### src/rtl/uart_receiver.sv
// uart_receiver: 8E1 UART receive path.
// Recovers bytes from a start / 8 data (LSB first) / even parity / stop frame
// using 16x oversampling and a single mid-bit sample per bit.
// A one-clk valid strobe marks a clean frame; parity and framing flags are
// sticky and reflect only the most recently completed frame.
module uart_receiver #(
   parameter int CLK_HZ     = 50000000,
   parameter int OVERSAMPLE = 16
) (
   input  logic       clk,
   input  logic       reset,
   input  logic [2:0] baud_select,
   input  logic       Rx_EN,
   input  logic       RxD,
   output logic [7:0] Rx_DATA,
   output logic       Rx_VALID,
   output logic       Rx_PERROR,
   output logic       Rx_FERROR
);

   // Sample-tick divisor, rounded to nearest: round(CLK_HZ / (OVERSAMPLE * baud)).
   function automatic int baud_div(input int baud);
      return (CLK_HZ + (OVERSAMPLE * baud) / 2) / (OVERSAMPLE * baud);
   endfunction

   localparam int DIV_MAX = baud_div(300);
   localparam int CW      = $clog2(DIV_MAX + 1);
   localparam int SW      = $clog2(OVERSAMPLE);
   localparam int HALF    = OVERSAMPLE / 2;

   typedef enum logic [2:0] {
      S_OFF,
      S_IDLE,
      S_START,
      S_DATA,
      S_PARITY,
      S_STOP,
      S_BREAK   // stop bit was low: hold here until the line is released
   } state_t;

   state_t        state_q, state_d;
   logic          rxd_meta_q, rxd_sync_q, rxd_prev_q;
   logic [CW-1:0] tick_cnt_q, tick_cnt_d;
   logic [SW-1:0] sub_cnt_q, sub_cnt_d;
   logic [2:0]    bit_idx_q, bit_idx_d;
   logic [7:0]    shift_q, shift_d;
   logic          perr_q, perr_d;
   logic [2:0]    baud_q, baud_d;
   logic [7:0]    rx_data_q, rx_data_d;
   logic          rx_valid_q, rx_valid_d;
   logic          rx_perror_q, rx_perror_d;
   logic          rx_ferror_q, rx_ferror_d;

   logic [CW-1:0] div_m1;
   logic          tick;
   logic          mid_tick;
   logic          bit_tick;
   logic          fall;

   // Two-flop synchroniser plus one history flop for falling-edge detection
   always_ff @(posedge clk or negedge reset) begin
      if (!reset) begin
         rxd_meta_q <= 1'b1;
         rxd_sync_q <= 1'b1;
         rxd_prev_q <= 1'b1;
      end else begin
         rxd_meta_q <= RxD;
         rxd_sync_q <= rxd_meta_q;
         rxd_prev_q <= rxd_sync_q;
      end
   end

   assign fall = rxd_prev_q & ~rxd_sync_q;

   // Tick period for the rate latched when the current frame started
   always_comb begin
      case (baud_q)
         3'd0:    div_m1 = CW'(baud_div(300) - 1);
         3'd1:    div_m1 = CW'(baud_div(1200) - 1);
         3'd2:    div_m1 = CW'(baud_div(4800) - 1);
         3'd3:    div_m1 = CW'(baud_div(9600) - 1);
         3'd4:    div_m1 = CW'(baud_div(19200) - 1);
         3'd5:    div_m1 = CW'(baud_div(38400) - 1);
         3'd6:    div_m1 = CW'(baud_div(57600) - 1);
         default: div_m1 = CW'(baud_div(115200) - 1);
      endcase
   end

   assign tick     = (tick_cnt_q >= div_m1);
   assign mid_tick = tick && (sub_cnt_q == SW'(HALF - 1));
   assign bit_tick = tick && (sub_cnt_q == SW'(OVERSAMPLE - 1));

   // Next-state, counters, datapath and output register updates
   always_comb begin
      state_d     = state_q;
      tick_cnt_d  = tick ? '0 : tick_cnt_q + CW'(1);
      sub_cnt_d   = sub_cnt_q;
      bit_idx_d   = bit_idx_q;
      shift_d     = shift_q;
      perr_d      = perr_q;
      baud_d      = baud_q;
      rx_data_d   = rx_data_q;
      rx_perror_d = rx_perror_q;
      rx_ferror_d = rx_ferror_q;
      rx_valid_d  = 1'b0;

      if (tick) begin
         sub_cnt_d = (sub_cnt_q == SW'(OVERSAMPLE - 1)) ? '0 : sub_cnt_q + SW'(1);
      end

      if (!Rx_EN && state_q != S_OFF) begin
         // Disable aborts any frame in flight without touching the outputs
         state_d = S_OFF;
      end else begin
         case (state_q)
            S_OFF: begin
               if (Rx_EN) state_d = S_IDLE;
            end
            S_IDLE: begin
               if (fall) begin
                  // Align the sample phase to the start edge and lock the rate
                  state_d    = S_START;
                  tick_cnt_d = '0;
                  sub_cnt_d  = '0;
                  baud_d     = baud_select;
               end
            end
            S_START: begin
               if (mid_tick) begin
                  // From here on every 16th tick lands mid-bit
                  sub_cnt_d = '0;
                  if (rxd_sync_q) begin
                     state_d = S_IDLE;
                  end else begin
                     state_d   = S_DATA;
                     bit_idx_d = 3'd0;
                  end
               end
            end
            S_DATA: begin
               if (bit_tick) begin
                  shift_d[bit_idx_q] = rxd_sync_q;
                  if (bit_idx_q == 3'd7) state_d = S_PARITY;
                  else                   bit_idx_d = bit_idx_q + 3'd1;
               end
            end
            S_PARITY: begin
               if (bit_tick) begin
                  perr_d  = rxd_sync_q ^ (^shift_q);
                  state_d = S_STOP;
               end
            end
            S_STOP: begin
               if (bit_tick) begin
                  rx_data_d   = shift_q;
                  rx_perror_d = perr_q;
                  rx_ferror_d = ~rxd_sync_q;
                  rx_valid_d  = ~perr_q & rxd_sync_q;
                  state_d     = rxd_sync_q ? S_IDLE : S_BREAK;
               end
            end
            S_BREAK: begin
               if (rxd_sync_q) state_d = S_IDLE;
            end
            default: state_d = S_OFF;
         endcase
      end
   end

   // State and datapath registers
   always_ff @(posedge clk or negedge reset) begin
      if (!reset) begin
         state_q     <= S_OFF;
         tick_cnt_q  <= '0;
         sub_cnt_q   <= '0;
         bit_idx_q   <= 3'd0;
         shift_q     <= 8'h00;
         perr_q      <= 1'b0;
         baud_q      <= 3'd0;
         rx_data_q   <= 8'h00;
         rx_valid_q  <= 1'b0;
         rx_perror_q <= 1'b0;
         rx_ferror_q <= 1'b0;
      end else begin
         state_q     <= state_d;
         tick_cnt_q  <= tick_cnt_d;
         sub_cnt_q   <= sub_cnt_d;
         bit_idx_q   <= bit_idx_d;
         shift_q     <= shift_d;
         perr_q      <= perr_d;
         baud_q      <= baud_d;
         rx_data_q   <= rx_data_d;
         rx_valid_q  <= rx_valid_d;
         rx_perror_q <= rx_perror_d;
         rx_ferror_q <= rx_ferror_d;
      end
   end

   assign Rx_DATA   = rx_data_q;
   assign Rx_VALID  = rx_valid_q;
   assign Rx_PERROR = rx_perror_q;
   assign Rx_FERROR = rx_ferror_q;

endmodule

### config.mk
export PLATFORM = ihp-sg13g2
export DESIGN_NAME = uart_receiver
export DESIGN_NICKNAME = d
export VERILOG_FILES = /design/src/rtl/uart_receiver.sv
export SDC_FILE = /design/constraint.sdc
export NUM_CORES = 1
export LEC_CHECK = 0
export BUFFER_PORTS_ARGS = -buffer_cell sg13g2_buf_4
export CORE_ASPECT_RATIO = 0.5
export CORE_UTILIZATION = 60
export DETAILED_ROUTE_END_ITERATION = 12
export PLACE_DENSITY = 0.88
export SETUP_SLACK_MARGIN = 0.4
export SYNTH_ARGS = -nofsm -noshare
export SYNTH_HDL_FRONTEND = slang
export SYNTH_SLANG_ARGS = --single-unit
### constraint.sdc
create_clock -name clk -period 4 [get_ports clk]
set_clock_uncertainty 0.15 [all_clocks]
set_input_delay 0.8 -clock clk [delete_from_list [all_inputs] [get_ports clk]]
set_output_delay 0.8 -clock clk [all_outputs]
set_load 0.005 [all_outputs]
==> flow_metrics.tcl, run 1 <==
set metrics [dict create \
    vias 2500 \
    rsz0062_at_grt "no" \
    synth-seq-area-share 0.444 \
    cp_data_arrival_time_ns 2.40 \
    hold_start "rxd_meta_q" \
    placedInstanceArea_sq_um 5580 \
    p_seq_frac 0.571 \
    drv_cap 0 \
    die-area_sq_um 17500 \
    regArea_sq_um 2450 \
    sw_frac_of_total 0.284 \
    clk_latency_ns 0.23 \
    setup_viol 0 \
    fin_crit_sh 0.608 \
    multi_input_area_sq_um 2630 \
    die_h_microns 103 \
    grt_pass1_wl_microns 15300 \
    ir_worst_vdd_mv 1.76 \
    core_area_sq_um 8670 \
    ctsResizeCount 0 \
    yosysTopAreaCell "dfrbpq_1" \
    htreeDepth 3 \
    num_rows 17 \
    wl_microns 9160 \
    endpoint_kind "flop" \
    p_per_area_nw_per_um2 254 \
    cts_buffers 9 \
    synth_fp_nets 332 \
    final_layout_size_suffix_gt1_frac 0.107 \
    reg2reg_setup_slack_ns 1.57 \
    fmax_mhz 411 \
    ys_top_cells_by_count "dfrbpq_1, nor2_1, o21ai_1" \
    grt_pass1_vias 2450 \
    wl_per_cell_microns 25.2 \
    status "finished, final reports clean" \
    antenna_found_initial 0 \
    grt-busiest-layer "Metal2" \
    critical_path.max_fanout 8 \
    grtUsagemetal2 0.206 \
    hpwlAfterDp_microns 6820 \
    start_kind "flop" \
    cts.path.max_buffers 2 \
    endpoint "Rx_PERROR" \
    clockPowerShare 0.136 \
    worst_slew_pin_slew_ns 0.315 \
    final_cell_area_sq_um 5740 \
    ys_seq_elements 50 \
    gr-usage-metal4 0.00337 \
    diodes 0 \
    p_switching_w 0.000415 \
    cts_setup_buffers 0 \
    dieWidth_microns 171 \
    r2r-end "Rx_PERROR" \
    report.final.slew_viol_count 0 \
    root_buffer "buf_4" \
    period_minus_slack_ns 2.43 \
    grt_use_metal3 0.103 \
    leakage_nw 215 \
    pwr-share-comb 0.292 \
    n_fill_cell 414 \
    path_clk_slew_ns 0.05 \
    internal_power_w 0.00105 \
    yosysMostFrequentCell "dfrbpq_1" \
    drv_fanout 0 \
    synth_top_area_frac 0.444 \
    rr_worst_depth 11 \
    overflow 0 \
    io_pins 18 \
    drt-pass1-iter-count 4 \
    ant_nets 0 \
    finalHoldViolations 0 \
    grt_max_degree 9 \
    cts_tree "done" \
    track_usage 0.0751 \
    area_growth_pct 4.11 \
    slew-limit-headroom 0.874 \
    finalNetCount 367 \
    start_util 0.636 \
    syn_area_per_cell_sq_um 17.0 \
    first_iter_violations 294 \
    startpoint "baud_q[0]" \
    num_tap_cells 0 \
    numClockSinks 50 \
    gp_congestion 0.468 \
    syn_area_sq_um 5510 \
    synth_flop_cell "dfrbpq_1" \
    setup-tns-final_ns 0 \
    port_buffers 17 \
    yosysWarnings 1 \
    cp.required_ns 3.96 \
    crit_type "reg -> reg" \
    synth.area.top_cells "dfrbpq_1, mux2_1, o21ai_1" \
    synth.distinct_cells 37 \
    drc 0 \
    r2r_start "baud_q[0]" \
    hp-class "reg -> reg" \
    ctsHoldBuffers 0 \
    synth_cells 325 \
    via_per_inst 6.87 \
]
[area by class of cell]
cell class                 instances  share of cell area
clock buffer                       9              0.0228
multi-input combinational        243               0.457
sequential                        50               0.427
timing repair buffer              41              0.0733
clock inverter                     6             0.00569
inverter                          15              0.0142
[power by group through the flow]
stage               combinational, W  sequential (W)  clock (W)
floorplan                   0.000439        0.000822          0
global placement            0.000397        0.000838          0
detailed placement          0.000414        0.000844          0
CTS                         0.000419        0.000834   0.000205
global route                0.000472        0.000844   0.000220
finish                      0.000427        0.000834   0.000199
[worst min path at each step]
stage | slack [ns] | cells after the start | endpoint
finish | 0.05 | 0 | rxd_sync_q
global route | 0.06 | 0 | rxd_sync_q
CTS | 0.05 | 0 | rxd_sync_q
detailed placement | 0.04 | 0 | rxd_sync_q
floorplan | 0.03 | 0 | rxd_sync_q
global placement | 0.04 | 0 | rxd_sync_q
[cells by family after synthesis]
group           share of synthesized area
flops                               0.444
xor+xnor                           0.0632
buf+inv                            0.0796
mux                                0.0898
simple gates                        0.220
compound gates                      0.103
[metal layers]
| metal | share of wire | routed length (microns) |
|---|---|---|
| Metal5 | 0 | 0 |
| Metal4 | 0.052 | 477 |
| Metal3 | 0.40 | 3680 |
| Metal2 | 0.55 | 5000 |
[placed cells by master (no fill, tap or decap), types with 3 or more instances in the layout]
cell      netlist  layout
a21oi_1         9       9
nor2_2          3       3
nor2_1         33      33
nand2_1        22      22
xnor2_1        19      19
a221oi_1        3       3
nand4_1         4       4
xor2_1          5       5
inv_1          15      21
a21o_1          5       5
o21ai_1        32      32
dfrbpq_1       50      50
mux2_1         24      24
nand3_1        12      12
a22oi_1         7       7
buf_1           4      24
nor3_1         15      15
nand2b_1        5       5
buf_4           4      26
mux2_2          3       3
and2_1         12      12
or3_1           4       4
nor2b_1        10      10
[critical path, cell delays in order (launching register included)]
cell and delay [ns]:
dfrbpq_1 0.28, buf_1 0.20, buf_1 0.16, and2_1 0.11, a22oi_1 0.08, a221oi_1 0.19, nand4_1 0.22, a21oi_2 0.13
nor2_2 0.09, nor3_2 0.23, buf_1 0.24, mux2_1 0.21
[sequential cells by signal (all words and copies together) (netlist names)]
| register | flops |
|---|---|
| Rx_PERROR | 1 |
| Rx_FERROR | 1 |
| rxd_sync_q | 1 |
| bit_idx_q | 3 |
| baud_q | 3 |
| state_q | 3 |
| perr_q | 1 |
| tick_cnt_q | 14 |
| Rx_VALID | 1 |
| shift_q | 8 |
| sub_cnt_q | 4 |
| rxd_meta_q | 1 |
| rxd_prev_q | 1 |
| Rx_DATA | 8 |
[through the flow]
stage                     power, W  std cells  hold slack [ns]  setup WS (ns)  utilization
after floorplan            0.00126        325           0.0336           2.10            -
after global placement     0.00124        349           0.0357           1.78        0.644
after detailed placement   0.00126        349           0.0403           1.65        0.644
after CTS                  0.00146        364           0.0538           1.62        0.662
after global routing       0.00154        364           0.0585           1.39        0.662
final                      0.00146        364           0.0517           1.57        0.662
Power figures use the tool's default switching activity.
==> run 2, diff against run 1 <==
==> constraint.sdc (replaced) <==
create_clock -name clk -period 2.3 [get_ports clk]
set_clock_uncertainty 0.15 [all_clocks]
set_input_delay 0.46 -clock clk [delete_from_list [all_inputs] [get_ports clk]]
set_output_delay 0.46 -clock clk [all_outputs]
set_load 0.005 [all_outputs]
==> run 2 against run 1 <==
Sequential share of layout area is 2.7 points lower; clock-buffer cell count stayed put; clock power rose by 77%; combinational power rose by 120%; die area unchanged; flip-flop and latch count unchanged; global-route usage is essentially flat; non-clock buffer count increased by 28; register-to-register slack got worse by 1.2 ns; worst hold slack better by 0.0014 ns; total power increased by 87%; worst setup slack got worse by 1.2 ns.
==> flow_metrics.tcl, run 2 (same netlist as run 1, synthesis figures left out) <==
set metrics [dict create \
    status "finished, final reports clean" \
    start_kind "flop" \
    grt_pass1_wl_microns 15300 \
    critical_path.max_fanout 5 \
    slew-limit-headroom 0.875 \
    cp_data_arrival_time_ns 1.91 \
    setup-tns-final_ns 0 \
    diodes 0 \
    largest_register "tick_cnt_q" \
    period_minus_slack_ns 1.93 \
    vias 2740 \
    wl_microns 10500 \
    track_usage 0.0754 \
    area_growth_pct 11.5 \
    report.final.slew_viol_count 0 \
    overflow 0 \
    drv_fanout 0 \
    worst_slew_pin_slew_ns 0.314 \
    fmax_mhz 517 \
    wl_per_cell_microns 26.8 \
    first_iter_violations 383 \
    ir_worst_vdd_mv 7.81 \
    io_pins 18 \
    cts_buffers 9 \
    gp_congestion 0.509 \
    grt_max_degree 9 \
    drv_cap 0 \
    hpwlAfterDp_microns 6990 \
    ctsHoldBuffers 0 \
    cts_tree "done" \
    core_area_sq_um 8670 \
    dieWidth_microns 171 \
    htreeDepth 3 \
    fin_crit_sh 0.840 \
    critPathMaxStageDelay_ns 0.25 \
    num_rows 17 \
    numClockSinks 50 \
    critical_path_buf_inv_count 1 \
    dp_cells 357 \
    cpMostUsedCell "mux2_1" \
    die_h_microns 103 \
    final_cell_mix "dfrbpq_1, buf_1, nor2_1" \
    setup_viol 0 \
    cp.required_ns 2.27 \
    path_cells "nor2_2 > mux2_1 > mux2_1 > or4_2 > o21ai_1 > nor2_2 > nor3_2 > buf_8 > mux2_1" \
    num_tap_cells 0 \
    crit_type "reg -> reg" \
    start_util 0.636 \
    hp-class "reg -> reg" \
    root_buffer "buf_4" \
    leakage_nw 202 \
    die-area_sq_um 17500 \
    cp_slowest_cell "or4_2" \
    p_per_area_nw_per_um2 445 \
    grt_pass1_vias 2432 \
    n_fill_cell 368 \
    drt-pass1-iter-count 5 \
    antenna_found_initial 0 \
    final_layout_size_suffix_gt1_frac 0.179 \
    ant_nets 0 \
    cts.path.max_buffers 2 \
    drc 0 \
    finalHoldViolations 0 \
    largest_reg_flops 14 \
    layout_commonest_cell "dfrbpq_1" \
    crit_family "simple AND/OR/NAND/NOR gates" \
    port_buffers 17 \
    path_clk_slew_ns 0.05 \
    via_per_inst 6.99 \
    rsz0062_at_grt "yes" \
    finalNetCount 395 \
    endpoint_kind "flop" \
    final_cells 392 \
    clk_latency_ns 0.24 \
]
## run 2: changes by cell type in the layout (fill, tap and decap cells not counted), moves of 4 or more
cell	previous run	this run
nor3_1	15	8
buf_8	0	4
nor3_2	2	9
buf_1	24	35
buf_4	26	32
buf_2	0	7
## run 2: worst paths after layout
kind	startpoint	end	slack, ns	cells past startpoint
worst max-delay path	baud_q[2]	Rx_DATA[2]	0.37	9
worst min-delay path	rxd_meta_q	rxd_sync_q	0.05	0
worst max register to register	baud_q[2]	Rx_DATA[2]	0.37	9
max in group asynchronous	reset	Rx_DATA[7]	1.21	3
worst min register to register	rxd_meta_q	rxd_sync_q	0.05	0
min in group asynchronous	reset	tick_cnt_q[2]	0.27	1
## run 2: worst register-to-register path: cells and delay by family, from the launching register on
family,cells,stage delay [ns]
flip-flops,1,0.20
AND/OR/NAND/NOR,4,0.68
AO/OA/AOI/OAI,1,0.15
multiplexers,3,0.50
buffers and inverters,1,0.14
## run 2: where the power goes
| part | internal (W) | switching (W) | total (W) |
|---|---|---|---|
| Combinational | 0.000424 | 0.000505 | 0.000929 |
| Sequential | 0.00135 | 0.0000995 | 0.00145 |
| Clock | 0.000152 | 0.000200 | 0.000353 |
| Total | 0.00193 | 0.000805 | 0.00273 |
## run 2: metrics by stage
stage	util	setup WS, ns	hold slack (ns)	power (W)	instance area [sq um]
after floorplan	-	0.411	0.0336	0.00219	5510
after global placement	0.650	0.319	0.0347	0.00217	5640
after detailed placement	0.650	0.252	0.0436	0.00222	5640
after CTS	0.679	0.402	0.0572	0.00258	5880
after global routing	0.709	0.263	0.0642	0.00287	6150
final	0.709	0.367	0.0532	0.00273	6150
## run 2: routing by layer
layer   wire (microns)  part of all wire  GRT usage  vias to the layer above
Metal2            5640              0.54      0.214                     1255
Metal1               -                 -          -                     1289
Metal3            3860              0.37     0.0989                      189
Metal5              33            0.0031          0                        -
Metal4             993             0.094    0.00260                        7
## run 2: layout make-up
type	count	area, sq um	area share
Timing Repair Buffer	69	746	0.121
Clock buffer	9	131	0.0213
Sequential cell	50	2450	0.399
Clock inverter	6	32.7	0.00531
Multi-Input combinational cell	243	2700	0.439
Inverter	15	81.6	0.0133
## run 2: timing repair
item | 4_1_cts | 5_1_grt
setup endpoints to repair | 36 | 42
pin swaps | 6 | 17
gates resized for setup | 18 | 24
setup buffers | 3 | 17
==> run 3, diff against run 2 <==
==> constraint.sdc (replaced) <==
create_clock -name clk -period 1.9 [get_ports clk]
set_clock_uncertainty 0.15 [all_clocks]
set_input_delay 0.38 -clock clk [delete_from_list [all_inputs] [get_ports clk]]
set_output_delay 0.38 -clock clk [all_outputs]
set_load 0.005 [all_outputs]
==> run 3 against run 2 <==
The flow now finishes with violations (negative setup slack); cell count up 3.8%; worst hold slack worse by 0.0050 ns; total power up 27%; sequential share of layout area down 1.6 points; routed wire length down 0.62%; clock power up 20%; maximum frequency up 1.4%; flip-flop and latch count unchanged; final area up 4.3%; combinational power up 36%; critical endpoint is now Rx_FERROR.
==> flow_metrics.tcl, run 3 (same netlist as run 1, synthesis figures left out) <==
set metrics [dict create \
    grt_pass1_vias 2571 \
    fmax_mhz 524 \
    finalNetCount 410 \
    path_clk_slew_ns 0.05 \
    port_buffers 17 \
    antenna_found_initial 0 \
    setup_viol 3 \
    die-area_sq_um 17500 \
    drc 0 \
    layout_setup_ws_ns -0.00716 \
    layout_commonest_cell "dfrbpq_1" \
    endpoint_kind "flop" \
    fin_crit_sh 1.00 \
    hpwlAfterDp_microns 6780 \
    largest_reg_flops 14 \
    num_rows 17 \
    critPathMaxStageDelay_ns 0.22 \
    slew-limit-headroom 0.856 \
    ctsHoldBuffers 0 \
    r2r_start "baud_q[1]" \
    via_per_inst 6.85 \
    p_per_area_nw_per_um2 539 \
    cp_data_arrival_time_ns 1.87 \
    start_kind "flop" \
    diodes 0 \
    multi_input_area_sq_um 2760 \
    critical_path.max_fanout 5 \
    overflow 0 \
    finalHoldViolations 0 \
    n_fill_cell 322 \
    first_iter_violations 286 \
    drv_fanout 0 \
    dp_cells 354 \
    num_tap_cells 0 \
    io_pins 18 \
    wl_per_cell_microns 25.7 \
    worst_slew_pin_slew_ns 0.361 \
    hp-class "reg -> reg" \
    cp.required_ns 1.86 \
    track_usage 0.0773 \
    setup-tns-final_ns -0.0102 \
    drt-pass1-iter-count 4 \
    htreeDepth 3 \
    numClockSinks 50 \
    die_h_microns 103 \
    status "finished with violations" \
    violations "negative setup slack" \
    vias 2788 \
    final_cell_mix "dfrbpq_1, buf_1, o21ai_1" \
    rsz0062_at_grt "yes" \
    root_buffer "buf_4" \
    clk_latency_ns 0.24 \
    gp_congestion 0.487 \
    dieWidth_microns 171 \
    cts.path.max_buffers 2 \
    cts_tree "done" \
    grt_pass1_wl_microns 15900 \
    path_cells "buf_4 > buf_8 > nor3_2 > nand2_1 > mux2_1 > or4_2 > o21ai_1 > nor2_2 > nor3_2 > buf_2 > mux2_1" \
    cp_slowest_cell "dfrbpq_2" \
    wl_microns 10500 \
    report.final.slew_viol_count 0 \
    startpoint "baud_q[1]" \
    leakage_nw 195 \
    largest_register "tick_cnt_q" \
    grt_max_degree 9 \
    area_growth_pct 16.3 \
    core_area_sq_um 8670 \
    drv_cap 0 \
    period_minus_slack_ns 1.91 \
    cts_buffers 9 \
    crit_type "reg -> reg" \
    final_util 0.740 \
    hold_start "rxd_meta_q" \
    start_util 0.636 \
    fin_hold_ws_ns 0.0482 \
    ant_nets 0 \
    final_layout_size_suffix_gt1_frac 0.233 \
    regArea_sq_um 2460 \
    final_cells 407 \
    ir_worst_vdd_mv 13.2 \
]
run 3: cell types whose count changed in the layout (fill, tap and decap cells not counted), moves of 3 or more:
cell | previous run | this run
buf_2 | 7 | 10
nor2_2 | 3 | 18
buf_8 | 4 | 11
nor2_1 | 33 | 18
buf_4 | 32 | 28
buf_1 | 35 | 44
run 3: path summary, 6_finish.rpt:
check	to	slack (ns)	depth (start not counted)
worst max-delay path	Rx_FERROR	-0.007	11
max in group asynchronous	Rx_PERROR	0.90	3
worst min-delay path	rxd_sync_q	0.05	0
min in group asynchronous	bit_idx_q[1]	0.19	1
worst max register to register	Rx_FERROR	-0.007	11
worst min register to register	rxd_sync_q	0.05	0
run 3: timing repair:
item / 4_1_cts / 5_1_grt
setup buffers: 20 / 18
pin swaps: 16 / 42
endpoints found under the hold margin: 0 / 0
gates resized for setup: 17 / 31
endpoints found under the setup margin: 44 / 47
run 3: routing by layer:
layer / track usage / routed length [microns]
Metal3: 0.115 / 4250
Metal4: 0.00441 / 863
Metal5: 0 / 38
Metal2: 0.200 / 5310
run 3: layout make-up:
type / instances / share of cell area
multi-input cells: 243 / 0.431
flip-flops and latches: 50 / 0.383
clock buffers: 9 / 0.0204
clock inverters: 6 / 0.00509
repair buffers: 84 / 0.147
inverters: 15 / 0.0130
run 3: where the power goes:
part	switching [W]	internal (W)
clock network	0.000240	0.000184
registers	0.000134	0.00164
logic	0.000643	0.000619
run 3: critical path, delay by kind of cell, from the launching register on:
family / cells / cell delay, ns
AND/OR/NAND/NOR: 5 / 0.65
buffers and inverters: 3 / 0.30
flip-flops: 1 / 0.22
multiplexers: 2 / 0.29
AO/OA/AOI/OAI: 1 / 0.18
run 3: stage by stage:
stage	setup WS [ns]	power, W	area (sq um)
floorplan	0.0976	0.00269	5570
global placement	0.0581	0.00267	5700
detailed placement	-0.0809	0.00274	5700
CTS	0.0541	0.00326	6140
global route	-0.111	0.00363	6410
finish	-0.00716	0.00346	6410
